===== src/rtl/axi4l_timer_sched_if.sv =====
// AXI4-Lite bundle shared by the timer scheduler (master) and the machine-timer slave.
// aclk is carried for completeness; the scheduler runs from the same clock net.
interface axi4l_if (input logic aclk);
  logic [31:0] awaddr;
  logic [2:0]  awprot;
  logic        awvalid;
  logic        awready;
  logic [31:0] wdata;
  logic [3:0]  wstrb;
  logic        wvalid;
  logic        wready;
  logic [1:0]  bresp;
  logic        bvalid;
  logic        bready;
  logic [31:0] araddr;
  logic [2:0]  arprot;
  logic        arvalid;
  logic        arready;
  logic [31:0] rdata;
  logic [1:0]  rresp;
  logic        rvalid;
  logic        rready;

  modport master (
    input  aclk,
    output awaddr, awprot, awvalid, input awready,
    output wdata, wstrb, wvalid, input wready,
    input  bresp, bvalid, output bready,
    output araddr, arprot, arvalid, input arready,
    input  rdata, rresp, rvalid, output rready
  );

  modport slave (
    input  aclk,
    input  awaddr, awprot, awvalid, output awready,
    input  wdata, wstrb, wvalid, output wready,
    output bresp, bvalid, input bready,
    input  araddr, arprot, arvalid, output arready,
    output rdata, rresp, rvalid, input rready
  );
endinterface


===== src/rtl/axi4l_timer_sched.sv =====
// Multiplexes N_CH software deadlines onto one 64-bit mtimecmp: scans for the earliest
// armed deadline, programs it over AXI4-Lite, and pulses/disarms expired channels on irq.
module axi4l_timer_sched #(
  parameter int          N_CH       = 4,
  parameter logic [31:0] TIMER_BASE = 32'h0000_0000
) (
  input  logic                    clk,
  input  logic                    rst,
  input  logic                    irq,
  input  logic                    req_valid,
  output logic                    req_ready,
  input  logic                    req_cancel,
  input  logic [$clog2(N_CH)-1:0] req_idx,
  input  logic [63:0]             req_deadline,
  output logic [N_CH-1:0]         expired,
  output logic                    busy,
  output logic                    err,
  axi4l_if.master                 axi
);
  localparam int IW = $clog2(N_CH);

  typedef enum logic [1:0] {IDLE, SCAN, WR, WRESP} state_t;

  state_t          state_q, state_d;
  logic            fire_q, fire_d;
  logic [IW-1:0]   idx_q, idx_d;
  logic [N_CH-1:0] armed_q, armed_d;
  logic [63:0]     dl_q [N_CH];
  logic [63:0]     dl_d [N_CH];
  logic            min_vld_q, min_vld_d;
  logic [63:0]     min_dl_q, min_dl_d;
  logic            cur_valid_q, cur_valid_d;
  logic [63:0]     cur_dl_q, cur_dl_d;
  logic [N_CH-1:0] expired_q, expired_d;
  logic [1:0]      wr_cnt_q, wr_cnt_d;
  logic            aw_pend_q, aw_pend_d;
  logic            w_pend_q, w_pend_d;
  logic            err_q, err_d;

  logic [63:0]     vis_dl;
  logic            vis_fire, vis_min;
  logic            unused_ok;

  always_comb begin
    state_d     = state_q;
    fire_d      = fire_q;
    idx_d       = idx_q;
    armed_d     = armed_q;
    dl_d        = dl_q;
    min_vld_d   = min_vld_q;
    min_dl_d    = min_dl_q;
    cur_valid_d = cur_valid_q;
    cur_dl_d    = cur_dl_q;
    expired_d   = '0;
    wr_cnt_d    = wr_cnt_q;
    aw_pend_d   = aw_pend_q;
    w_pend_d    = w_pend_q;
    err_d       = err_q;

    // An entry that fires this visit is excluded from the minimum search.
    vis_dl    = dl_q[idx_q];
    vis_fire  = fire_q && armed_q[idx_q] && (vis_dl <= cur_dl_q);
    vis_min   = armed_q[idx_q] && !vis_fire && (!min_vld_q || (vis_dl < min_dl_q));
    req_ready = (state_q == IDLE) && !(irq && cur_valid_q);

    case (state_q)
      IDLE: begin
        if (irq && cur_valid_q) begin
          state_d   = SCAN;
          fire_d    = 1'b1;
          idx_d     = '0;
          min_vld_d = 1'b0;
        end else if (req_valid) begin
          armed_d[req_idx] = !req_cancel;
          dl_d[req_idx]    = req_deadline;
          state_d          = SCAN;
          fire_d           = 1'b0;
          idx_d            = '0;
          min_vld_d        = 1'b0;
        end
      end
      SCAN: begin
        if (vis_fire) begin
          armed_d[idx_q]   = 1'b0;
          expired_d[idx_q] = 1'b1;
        end
        if (vis_min) begin
          min_vld_d = 1'b1;
          min_dl_d  = vis_dl;
        end
        if (idx_q == IW'(N_CH - 1)) begin
          cur_valid_d = min_vld_d;
          cur_dl_d    = min_vld_d ? min_dl_d : '1;
          state_d     = WR;
          wr_cnt_d    = 2'd0;
          aw_pend_d   = 1'b1;
          w_pend_d    = 1'b1;
        end else begin
          idx_d = idx_q + 1'b1;
        end
      end
      WR: begin
        if (aw_pend_q && axi.awready) aw_pend_d = 1'b0;
        if (w_pend_q && axi.wready)   w_pend_d  = 1'b0;
        if (!aw_pend_d && !w_pend_d)  state_d   = WRESP;
      end
      WRESP: begin
        if (axi.bvalid) begin
          if (axi.bresp != 2'b00) err_d = 1'b1;
          if (wr_cnt_q == 2'd2) begin
            state_d = IDLE;
          end else begin
            wr_cnt_d  = wr_cnt_q + 2'd1;
            state_d   = WR;
            aw_pend_d = 1'b1;
            w_pend_d  = 1'b1;
          end
        end
      end
      default: state_d = IDLE;
    endcase
  end

  always_ff @(posedge clk) begin
    if (rst) begin
      state_q     <= IDLE;
      fire_q      <= 1'b0;
      idx_q       <= '0;
      armed_q     <= '0;
      min_vld_q   <= 1'b0;
      cur_valid_q <= 1'b0;
      expired_q   <= '0;
      wr_cnt_q    <= 2'd0;
      aw_pend_q   <= 1'b0;
      w_pend_q    <= 1'b0;
      err_q       <= 1'b0;
    end else begin
      state_q     <= state_d;
      fire_q      <= fire_d;
      idx_q       <= idx_d;
      armed_q     <= armed_d;
      min_vld_q   <= min_vld_d;
      cur_valid_q <= cur_valid_d;
      expired_q   <= expired_d;
      wr_cnt_q    <= wr_cnt_d;
      aw_pend_q   <= aw_pend_d;
      w_pend_q    <= w_pend_d;
      err_q       <= err_d;
    end
  end

  always_ff @(posedge clk) begin
    dl_q     <= dl_d;
    min_dl_q <= min_dl_d;
    cur_dl_q <= cur_dl_d;
  end

  // Low word parked at all-ones first so the half-updated compare can never fire early.
  always_comb begin
    case (wr_cnt_q)
      2'd0:    axi.wdata = 32'hFFFF_FFFF;
      2'd1:    axi.wdata = cur_dl_q[63:32];
      default: axi.wdata = cur_dl_q[31:0];
    endcase
  end

  assign axi.awaddr  = TIMER_BASE + ((wr_cnt_q == 2'd1) ? 32'h0000_000C : 32'h0000_0008);
  assign axi.awprot  = 3'b000;
  assign axi.awvalid = aw_pend_q;
  assign axi.wstrb   = 4'hF;
  assign axi.wvalid  = w_pend_q;
  assign axi.bready  = (state_q == WRESP);
  assign axi.araddr  = '0;
  assign axi.arprot  = 3'b000;
  assign axi.arvalid = 1'b0;
  assign axi.rready  = 1'b0;

  assign expired = expired_q;
  assign busy    = (state_q != IDLE);
  assign err     = err_q;

  assign unused_ok = ^{axi.aclk, axi.arready, axi.rvalid, axi.rdata, axi.rresp};
endmodule

===== src/flat_wrapper.sv =====
// flat-port wrapper written by rule: the top's interface ports become plain ports
module axi4l_timer_sched_flat 
#(
  parameter int          N_CH       = 4,
  parameter logic [31:0] TIMER_BASE = 32'h0000_0000
)
  (clk, rst, irq, req_valid, req_ready, req_cancel, req_idx, req_deadline, expired, busy, err, aclk, axi_awaddr, axi_awprot, axi_awvalid, axi_awready, axi_wdata, axi_wstrb, axi_wvalid, axi_wready, axi_bresp, axi_bvalid, axi_bready, axi_araddr, axi_arprot, axi_arvalid, axi_arready, axi_rdata, axi_rresp, axi_rvalid, axi_rready);
  axi4l_if axi_i (.aclk(aclk));
  input  logic clk;
  input  logic rst;
  input  logic irq;
  input  logic req_valid;
  output logic req_ready;
  input  logic req_cancel;
  input  logic [$clog2(N_CH)-1:0] req_idx;
  input  logic [63:0] req_deadline;
  output logic [N_CH-1:0] expired;
  output logic busy;
  output logic err;
  input wire logic aclk;
  output wire logic [$bits(axi_i.awaddr)-1:0] axi_awaddr;
  output wire logic [$bits(axi_i.awprot)-1:0] axi_awprot;
  output wire logic [$bits(axi_i.awvalid)-1:0] axi_awvalid;
  input wire logic [$bits(axi_i.awready)-1:0] axi_awready;
  output wire logic [$bits(axi_i.wdata)-1:0] axi_wdata;
  output wire logic [$bits(axi_i.wstrb)-1:0] axi_wstrb;
  output wire logic [$bits(axi_i.wvalid)-1:0] axi_wvalid;
  input wire logic [$bits(axi_i.wready)-1:0] axi_wready;
  input wire logic [$bits(axi_i.bresp)-1:0] axi_bresp;
  input wire logic [$bits(axi_i.bvalid)-1:0] axi_bvalid;
  output wire logic [$bits(axi_i.bready)-1:0] axi_bready;
  output wire logic [$bits(axi_i.araddr)-1:0] axi_araddr;
  output wire logic [$bits(axi_i.arprot)-1:0] axi_arprot;
  output wire logic [$bits(axi_i.arvalid)-1:0] axi_arvalid;
  input wire logic [$bits(axi_i.arready)-1:0] axi_arready;
  input wire logic [$bits(axi_i.rdata)-1:0] axi_rdata;
  input wire logic [$bits(axi_i.rresp)-1:0] axi_rresp;
  input wire logic [$bits(axi_i.rvalid)-1:0] axi_rvalid;
  output wire logic [$bits(axi_i.rready)-1:0] axi_rready;
  assign axi_awaddr = axi_i.awaddr;
  assign axi_awprot = axi_i.awprot;
  assign axi_awvalid = axi_i.awvalid;
  assign axi_i.awready = axi_awready;
  assign axi_wdata = axi_i.wdata;
  assign axi_wstrb = axi_i.wstrb;
  assign axi_wvalid = axi_i.wvalid;
  assign axi_i.wready = axi_wready;
  assign axi_i.bresp = axi_bresp;
  assign axi_i.bvalid = axi_bvalid;
  assign axi_bready = axi_i.bready;
  assign axi_araddr = axi_i.araddr;
  assign axi_arprot = axi_i.arprot;
  assign axi_arvalid = axi_i.arvalid;
  assign axi_i.arready = axi_arready;
  assign axi_i.rdata = axi_rdata;
  assign axi_i.rresp = axi_rresp;
  assign axi_i.rvalid = axi_rvalid;
  assign axi_rready = axi_i.rready;
  axi4l_timer_sched #(.N_CH(N_CH), .TIMER_BASE(TIMER_BASE)) u_core (.clk(clk), .rst(rst), .irq(irq), .req_valid(req_valid), .req_ready(req_ready), .req_cancel(req_cancel), .req_idx(req_idx), .req_deadline(req_deadline), .expired(expired), .busy(busy), .err(err), .axi(axi_i));
endmodule

===== config.mk =====
export PLATFORM = asap7
export DESIGN_NAME = axi4l_timer_sched_flat
export DESIGN_NICKNAME = d
export VERILOG_FILES = /design/src/rtl/axi4l_timer_sched_if.sv /design/src/rtl/axi4l_timer_sched.sv /design/src/flat_wrapper.sv
export SDC_FILE = /design/constraint.sdc
export NUM_CORES = 1
export LEC_CHECK = 0
export BUFFER_PORTS_ARGS = -buffer_cell BUFx2_ASAP7_75t_R
export CAP_MARGIN = 20
export CORE_ASPECT_RATIO = 0.8
export CORE_MARGIN = 0.75
export CORE_UTILIZATION = 35
export CORNER = WC
export CTS_CLUSTER_DIAMETER = 50
export DETAILED_ROUTE_END_ITERATION = 16
export GPL_ROUTABILITY_DRIVEN = 0
export SKIP_CTS_REPAIR_TIMING = 1
export SYNTH_ARGS = -nofsm -noshare
export SYNTH_HDL_FRONTEND = slang
export SYNTH_SLANG_ARGS = --single-unit

===== constraint.sdc =====
# times in ps, capacitances in fF
create_clock -name clk -period 1840 [get_ports clk]
set_clock_uncertainty 15 [all_clocks]
set_input_delay 368 -clock clk [delete_from_list [all_inputs] [get_ports clk]]
set_output_delay 368 -clock clk [all_outputs]
set_load 10 [all_outputs]

==> results.sh, run 1 <==
export IMPL_dp_hpwl_um=5600
export IMPL_syn_area_um2=318
export IMPL_tightestPinTransition_ps=324
export IMPL_setup_viol=0
export IMPL_cp_arrival_ps=1438
export IMPL_grt_pass1_wl_um=11700
export IMPL_core_rowCount=99
export IMPL_grt_pass1_vias=19737
export IMPL_netlist_top_cells_area="DFFHQNx1 (37%), AO21x1 (7.9%), NAND2x1 (5.6%), NOR2x1 (5.1%), BUFx2 (4.5%)"
export IMPL_synthTopCellsByCount="DFFHQNx1 (404), AO21x1 (288), NAND2x1 (202), BUFx2 (195), INVx1 (186)"
export IMPL_core_area_um2=899
export IMPL_p_leak_nw=3750
export IMPL_drc=0
export IMPL_portBuffers=118
export IMPL_drt_wl_total_um=8050
export IMPL_synth_top_area_frac=0.371
export IMPL_syn_avg_cell_area_um2=0.128
export IMPL_area_growth_pct=3.59
export IMPL_r2r_start="u_core.idx_q[0]"
export IMPL_timing_hold_ws_ps=62.8
export IMPL_fin_tns_setup_ps=0
export IMPL_crit_required_ps=1940
export IMPL_holdCritPathClass="reg2reg"
export IMPL_io_pins=231
export IMPL_drive_gt1_frac=0.287
export IMPL_relSlewSlack=-0.0120
export IMPL_yosysMostFrequentCell="DFFHQNx1"
export IMPL_hold_viol=0
export IMPL_clockBufferDepth=3
export IMPL_fmax_mhz=748
export IMPL_cts_sinks=404
export IMPL_synth_top_area_cell="DFFHQNx1"
export IMPL_ys_types=49
export IMPL_fp_dieH_um=28.5
export IMPL_path_max_fanout=71
export IMPL_p_per_area_nw_per_um2=2760
export IMPL_ys_warn_count=1
export IMPL_async_flop_share=0
export IMPL_yosys_register_bits=404
export IMPL_drv_cap=0
export IMPL_synth_compound_area_frac=0.297
export IMPL_grt_max_degree=97
export IMPL_dp_slack_ps=550
export IMPL_antenna_left=0
export IMPL_n_antenna_cell=0
export IMPL_report_final_slew_viol_count=13
export IMPL_fin_ws_ps=502
export IMPL_yosysSeqAreaShare=0.371
export IMPL_root_buffer="BUFx8"
export IMPL_numCtsBuffers=23
export IMPL_cp_start_kind="register"
export IMPL_period_needed_ps=1338
export IMPL_final_nets=2604
export IMPL_synth_comb_area_leader="compound AO/OA/AOI/OAI gates"
export IMPL_grt_usage=0.0939
export IMPL_htree_num_levels=1
export IMPL_die_area_um2=1000
export IMPL_cts_tree="built"
export IMPL_drt_iter0_drc=533
export IMPL_die_w_um=35.2
export IMPL_dr_total_vias=22493
export IMPL_clock_latency_ps=142
export IMPL_synth_adder_area_share=0.00743
export IMPL_worstSetupStartpoint="u_core.idx_q[0]"
export IMPL_yosys_area_share_simple=0.219
export IMPL_routedWlPerCell_um=2.92
export IMPL_min_from="u_core.min_dl_q[3]"
export IMPL_synth_xor_area_share=0.0172
export IMPL_overflow=0
export IMPL_dr_pass1_iters=4
export IMPL_status="finished, violations left"
export IMPL_violations="slew limit"
export IMPL_synth_main_ff_cell="DFFHQNx1"
export IMPL_initial_core_util=0.354
export IMPL_ir_drop_uv=937
export IMPL_rsz0062_at_grt="false"
export IMPL_cp_end_kind="register"
export IMPL_period_share=0.727
export IMPL_avgViaCountPerCell=8.17
export IMPL_setup_worst_path_class="reg2reg"
export IMPL_syn_inst=2491
export IMPL_clkTransAtPathRegs_ps=26
-- power by group --
group	internal [mW]	leakage, nW	switching (mW)
registers	0.329	1240	0.0599
clock network	0.0824	202	0.0726
logic	0.187	2310	0.174
total	0.598	3750	0.306
-- worst max-delay path: stages, from the launching register on --
cell and delay [ps]:
DFFHQNx3 189, BUFx5 127, NAND2x1 46, OA211x2 46
AO21x1 65, OR2x2 54, AND5x1 62, AND4x1 74
AND3x1 55, AO22x1 45, OA21x2 89, INVx1 56
OAI21x1 109, BUFx5 150, AOI221x1 62
-- registers in the layout, indices dropped and copies added (netlist names) --
register            cells
u_core.armed_q          4
u_core.axi.awvalid      1
u_core.axi.wvalid       1
u_core.cur_dl_q        64
u_core.cur_valid_q      1
u_core.dl_q           256
u_core.err              1
u_core.expired          4
u_core.fire_q           1
u_core.idx_q            2
u_core.min_dl_q        64
u_core.min_vld_q        1
u_core.state_q          2
u_core.wr_cnt_q         2
-- worst paths after layout --
check	depth (start not counted)	slack, ps	endpoint
max	14	502	u_core.cur_dl_q[45]
min	1	63	u_core.cur_dl_q[3]
max reg2reg	14	502	u_core.cur_dl_q[45]
min reg2reg	1	63	u_core.cur_dl_q[3]
-- metal layers --
metal,routed length [um],vias to the layer above,track usage
M1,-,8433,-
M6,0,0,0
M4,1070,212,0.0419
M5,289,0,0.0193
M2,3370,12430,0.237
M7,0,-,0
M3,3330,1418,0.164
-- metrics by stage --
step                area [um^2]  power, mW  std cells  utilization
global placement            320      0.750       2714        0.356
floorplan                   321      0.718       2564            -
detailed placement          320      0.756       2714        0.356
finish                      329      0.908       2753        0.366
global route                329      0.937       2753        0.366
CTS                         329      0.907       2753        0.366
-- cell type report --
class | instances | area, um^2
clock buffer | 35 | 9.13
multi-input combinational | 1653 | 172
clock inverter | 4 | 0.423
sequential | 404 | 118
inverter | 188 | 8.31
tap | 248 | 7.23
tie | 75 | 3.28
timing repair buffer | 146 | 11.2
fill | 4185 | 570
-- placed cells by master, fill, tap and decap left out, drive strengths merged, types with 26 or more instances in the layout --
cell type	instances
AO21	288
NOR2	185
TIELO	70
OAI21	32
OA211	120
INV	192
OA21	117
AND4	32
AND2	151
AO22	54
AND3	59
AOI21	97
NAND2	203
XNOR2	26
BUF	181
OR2	42
DFFHQN	404
OR3	60
-- cell families (layout without fill, tap and decap cells) --
kind of cell             Yosys count  count (layout)
AO/OA/AOI/OAI                    834             834
AND/OR/NAND/NOR                  767             767
buffers and inverters            432             373
flip-flops                       404             404
XOR/XNOR                          34              34
adder cells (fa/ha/maj)           18              18
other                              2              75
Note: power is estimated with default switching activity, not from simulation.
==> inputs of run 2 (changes only) <==
==> constraint.sdc (replaced) <==
# times in ps, capacitances in fF
create_clock -name clk -period 1230 [get_ports clk]
set_clock_uncertainty 15 [all_clocks]
set_input_delay 246 -clock clk [delete_from_list [all_inputs] [get_ports clk]]
set_output_delay 246 -clock clk [all_outputs]
set_load 10 [all_outputs]
==> results.sh, run 2 (synthesis results as in run 1) <==
export IMPL_status="finished clean"
export IMPL_die_w_um=35.2
export IMPL_cp_arrival_ps=1223
export IMPL_overflow=0
export IMPL_numCtsBuffers=24
export IMPL_rrSetupSlack_ps=115
export IMPL_core_area_um2=899
export IMPL_timing_hold_ws_ps=66.5
export IMPL_portBuffers=118
export IMPL_root_buffer="BUFx8"
export IMPL_drt_wl_total_um=8060
export IMPL_cp_end_kind="register"
export IMPL_path_max_fanout=54
export IMPL_rsz0062_at_grt="false"
export IMPL_clkTransAtPathRegs_ps=24
export IMPL_initial_core_util=0.354
export IMPL_hold_viol=0
export IMPL_wl_m2_um=3470
export IMPL_die_area_um2=1000
export IMPL_routedWlPerCell_um=2.92
export IMPL_relSlewSlack=0.131
export IMPL_p_per_area_nw_per_um2=4100
export IMPL_drc=0
export IMPL_period_needed_ps=1115
export IMPL_area_growth_pct=4.21
export IMPL_io_pins=231
export IMPL_power_mw=1.36
export IMPL_n_antenna_cell=0
export IMPL_drv_cap=0
export IMPL_setup_worst_path_class="reg2reg"
export IMPL_drt_iter0_drc=578
export IMPL_placed_area_um2=320
export IMPL_final_area_um2=331
export IMPL_fin_util=0.368
export IMPL_final_common_cell="DFFHQNx1"
export IMPL_fmax_mhz=897
export IMPL_setup_viol=0
export IMPL_core_rowCount=99
export IMPL_dr_total_vias=22527
export IMPL_p_leak_nw=3790
export IMPL_ir_drop_uv=1510
export IMPL_holdCritPathClass="reg2reg"
export IMPL_htree_num_levels=1
export IMPL_fp_dieH_um=28.5
export IMPL_dr_pass1_iters=4
export IMPL_mostFrequentLayoutCells="DFFHQNx1 (401), AO21x1 (288), NAND2x1 (202), INVx1 (184), NOR2x1 (184)"
export IMPL_cts_tree="built"
export IMPL_cp_start_kind="register"
export IMPL_report_final_slew_viol_count=0
export IMPL_grt_pass1_vias=19637
export IMPL_avgViaCountPerCell=8.15
export IMPL_reg_top3="u_core.dl_q: 256 flops, u_core.cur_dl_q: 64 flops, u_core.min_dl_q: 64 flops"
export IMPL_grt_usage=0.0938
export IMPL_top_register="u_core.dl_q"
export IMPL_fin_tns_setup_ps=0
export IMPL_routed_wl_m4_um=957
export IMPL_grt_max_degree=106
export IMPL_drive_gt1_frac=0.290
export IMPL_tightestPinTransition_ps=278
export IMPL_crit_required_ps=1338
export IMPL_cts_sinks=404
export IMPL_period_share=0.906
export IMPL_clockBufferDepth=3
export IMPL_fillCellCount=4174
export IMPL_final_nets=2612
export IMPL_grt_pass1_wl_um=11700
export IMPL_antenna_left=0
export IMPL_largest_reg_flops=256
export IMPL_dp_hpwl_um=5680
export IMPL_clock_latency_ps=145
export IMPL_wl_m3_um=3380
-- run 2: cell types whose count changed in the layout (fill, tap and decap cells not counted), moves of 2 or more --
cell,delta
BUFx3,-2
BUFx4f,-3
BUFx6f,+4
BUFx10,+4
INVx3,+4
BUFx5,+3
-- run 2: path summary, 6_finish.rpt --
check             cells after the start                   to                 from
setup / recovery                     14  u_core.cur_dl_q[32]      u_core.idx_q[0]
hold / removal                        1  u_core.cur_dl_q[56]  u_core.min_dl_q[56]
setup reg to reg                     14  u_core.cur_dl_q[32]      u_core.idx_q[0]
hold reg to reg                       1  u_core.cur_dl_q[56]  u_core.min_dl_q[56]
-- run 2: where the power goes --
part	leakage (nW)	switching, mW	internal, mW
clock network	198	0.112	0.118
logic	2360	0.261	0.282
registers	1240	0.0878	0.492
total	3790	0.461	0.892
-- run 2: metal layers --
metal  vias to the layer above  share of wire  global-route usage
M4                         180           0.12              0.0329
M2                       12516           0.43               0.245
M5                           0          0.031              0.0169
M6                           0              0                   0
M3                        1379           0.42               0.166
M7                           -              0                   0
M1                        8452              -                   -
-- run 2: final cells by class --
cell class	count	area, um^2	share of cell area
clock buffer	35	8.68	0.0262
clock inverter	8	1.21	0.00365
inverter	188	8.30	0.0250
multi-input combinational	1653	172	0.519
sequential	404	118	0.356
tap	248	7.23	0.0218
tie	75	3.28	0.00990
timing repair buffer	153	12.9	0.0389
-- run 2: worst max-delay path, stage by stage, from the launching register on --
cell	delay, ps
DFFHQNx3	136
BUFx6f	45
BUFx24	44
BUFx24	56
OA211x2	79
OR2x2	52
XOR2x2	54
AND5x1	64
AND4x1	70
AND3x1	53
AO22x1	43
OA21x2	83
AND3x2	157
AO22x1	69
AOI21x1	17
-- run 2: stage by stage --
step | cells | setup WS (ps)
2_1_floorplan | 2564 | 423
3_3_place_gp | 2719 | 184
3_5_place_dp | 2719 | 182
4_1_cts | 2762 | 167
5_1_grt | 2764 | 111
6_report | 2764 | 115
==> inputs of run 3 (changes only) <==
==> constraint.sdc (replaced) <==
# times in ps, capacitances in fF
create_clock -name clk -period 1230 [get_ports clk]
set_clock_uncertainty 15 [all_clocks]
set_input_delay 246 -clock clk [delete_from_list [all_inputs] [get_ports clk]]
set_output_delay 246 -clock clk [all_outputs]
set_load 2 [all_outputs]
==> results.sh, run 3 (synthesis results as in run 1) <==
export IMPL_status="finished, violations left"
export IMPL_violations="slew limit"
export IMPL_dr_pass1_iters=4
export IMPL_avgViaCountPerCell=8.21
export IMPL_ir_drop_uv=1550
export IMPL_r2r_start="u_core.idx_q[0]"
export IMPL_initial_core_util=0.354
export IMPL_cts_tree="built"
export IMPL_fp_dieH_um=28.5
export IMPL_dp_cells=2719
export IMPL_routedWlPerCell_um=2.92
export IMPL_switchingPower_mw=0.449
export IMPL_grt_pass1_vias=19566
export IMPL_crit_required_ps=1338
export IMPL_min_to="u_core.cur_dl_q[56]"
export IMPL_drc=0
export IMPL_hold_viol=0
export IMPL_seqCellArea_um2=118
export IMPL_period_share=0.902
export IMPL_numCtsBuffers=24
export IMPL_timing_hold_ws_ps=65.7
export IMPL_p_leak_nw=3820
export IMPL_reg_top3="u_core.dl_q: 256 flops, u_core.cur_dl_q: 64 flops, u_core.min_dl_q: 64 flops"
export IMPL_n_antenna_cell=0
export IMPL_path_cells="BUFx6f, OA211x2, OR2x2, XOR2x2, AND5x1, AND4x1, AND3x1, AO22x1, OA21x2, AND3x2, AO22x1, AOI21x1"
export IMPL_period_needed_ps=1109
export IMPL_max_stage_delay_ps=158
export IMPL_dp_hpwl_um=5700
export IMPL_wl_m3_um=3380
export IMPL_core_area_um2=899
export IMPL_rrSetupSlack_ps=121
export IMPL_cp_start_kind="register"
export IMPL_drv_cap=0
export IMPL_final_instance_count_excl_fill=2762
export IMPL_root_buffer="BUFx8"
export IMPL_p_sw_frac=0.326
export IMPL_antenna_left=0
export IMPL_pwr_share_clk=0.192
export IMPL_fmax_mhz=902
export IMPL_wl_m2_um=3480
export IMPL_multiInputGateArea_um2=172
export IMPL_r2r_cells=12
export IMPL_grt_pass1_wl_um=11700
export IMPL_internal_power_mw=0.924
export IMPL_fillCellCount=4162
export IMPL_overflow=0
export IMPL_tightestPinTransition_ps=322
export IMPL_die_area_um2=1000
export IMPL_path_max_fanout=105
export IMPL_cp_common_cell="AO22x1"
export IMPL_drt_iter0_drc=563
export IMPL_dr_total_vias=22683
export IMPL_final_common_cell="DFFHQNx1"
export IMPL_core_rowCount=99
export IMPL_r2r_end="u_core.cur_dl_q[56]"
export IMPL_setup_worst_path_class="reg2reg"
export IMPL_routed_wl_m4_um=952
export IMPL_p_per_area_nw_per_um2=4150
export IMPL_drt_wl_total_um=8070
export IMPL_io_pins=231
export IMPL_htree_num_levels=1
export IMPL_mostFrequentLayoutCells="DFFHQNx1 (401), AO21x1 (288), NAND2x1 (202), INVx1 (184), NOR2x1 (184)"
export IMPL_cts_sinks=404
export IMPL_fin_ws_ps=121
export IMPL_p_seq_frac=0.422
export IMPL_cp_slowest_cell="AND3x2"
export IMPL_die_w_um=35.2
export IMPL_rsz0062_at_grt="false"
export IMPL_portBuffers=118
export IMPL_relSlewSlack=-0.00593
export IMPL_top_register="u_core.dl_q"
export IMPL_cp_end_kind="register"
export IMPL_area_growth_pct=4.49
export IMPL_setup_viol=0
export IMPL_cp_arrival_ps=1216
export IMPL_drive_gt1_frac=0.289
export IMPL_clkTransAtPathRegs_ps=24
export IMPL_grt_usage=0.0940
export IMPL_largest_reg_flops=256
export IMPL_grt_max_degree=106
export IMPL_clockBufferDepth=3
export IMPL_clock_latency_ps=145
export IMPL_final_nets=2610
export IMPL_p_comb_frac=0.386
export IMPL_fin_tns_setup_ps=0
export IMPL_min_from="u_core.min_dl_q[56]"
export IMPL_min_delay_path_depth=1
export IMPL_dp_slack_ps=177
export IMPL_report_final_slew_viol_count=8
export IMPL_holdCritPathClass="reg2reg"
run 3: final cells by class:
| cell class | instances | share of cell area |
|---|---|---|
| clock buffers | 40 | 0.0335 |
| clock inverters | 3 | 0.00158 |
| inverters | 188 | 0.0250 |
| multi-input cells | 1653 | 0.517 |
| flip-flops and latches | 404 | 0.355 |
| repair buffers | 151 | 0.0361 |
| well taps | 248 | 0.0218 |
| tie cells | 75 | 0.00988 |
run 3: through the flow:
stage          cell area [um^2]  power (mW)  utilization
2_1_floorplan               321        1.06            -
3_3_place_gp                320        1.11        0.356
3_5_place_dp                320        1.12        0.356
4_1_cts                     332        1.37        0.369
5_1_grt                     332        1.42        0.369
6_report                    332        1.38        0.369
run 3: per-layer routing:
metal	share of wire	GRT usage	vias to the layer above
M7	0	0	-
M1	-	-	8448
M6	0	0	0
M4	0.12	0.0331	188
M5	0.032	0.0174	0
M3	0.42	0.166	1435
M2	0.43	0.246	12612
run 3: power by group through the flow:
stage / sequential [mW] / clock [mW] / combinational [mW]
final: 0.581 / 0.265 / 0.531
after global routing: 0.587 / 0.276 / 0.556
after CTS: 0.581 / 0.267 / 0.527
after detailed placement: 0.591 / 0 / 0.525
after global placement: 0.589 / 0 / 0.519
after floorplan: 0.580 / 0 / 0.479
run 3: worst max-delay path by stage:
stage	endpoint	cells after the start	slack, ps	startpoint
after floorplan	u_core.min_dl_q[20]	16	423	u_core.idx_q[0]
after global placement	u_core.cur_dl_q[15]	13	186	u_core.idx_q[0]
after detailed placement	u_core.cur_dl_q[47]	13	177	u_core.idx_q[0]
after CTS	u_core.cur_dl_q[56]	13	158	u_core.idx_q[0]
after global routing	u_core.cur_dl_q[56]	13	103	u_core.idx_q[0]
final	u_core.cur_dl_q[56]	12	121	u_core.idx_q[0]
run 3: worst max-delay path: cells and delay by family, from the launching register on:
family	cells	cell delay, ps
DFF	1	136
and+or+nand+nor	5	397
xor gates and xnor gates	1	55
AOI/OAI and AO/OA	5	327
buffers and inverters	1	72
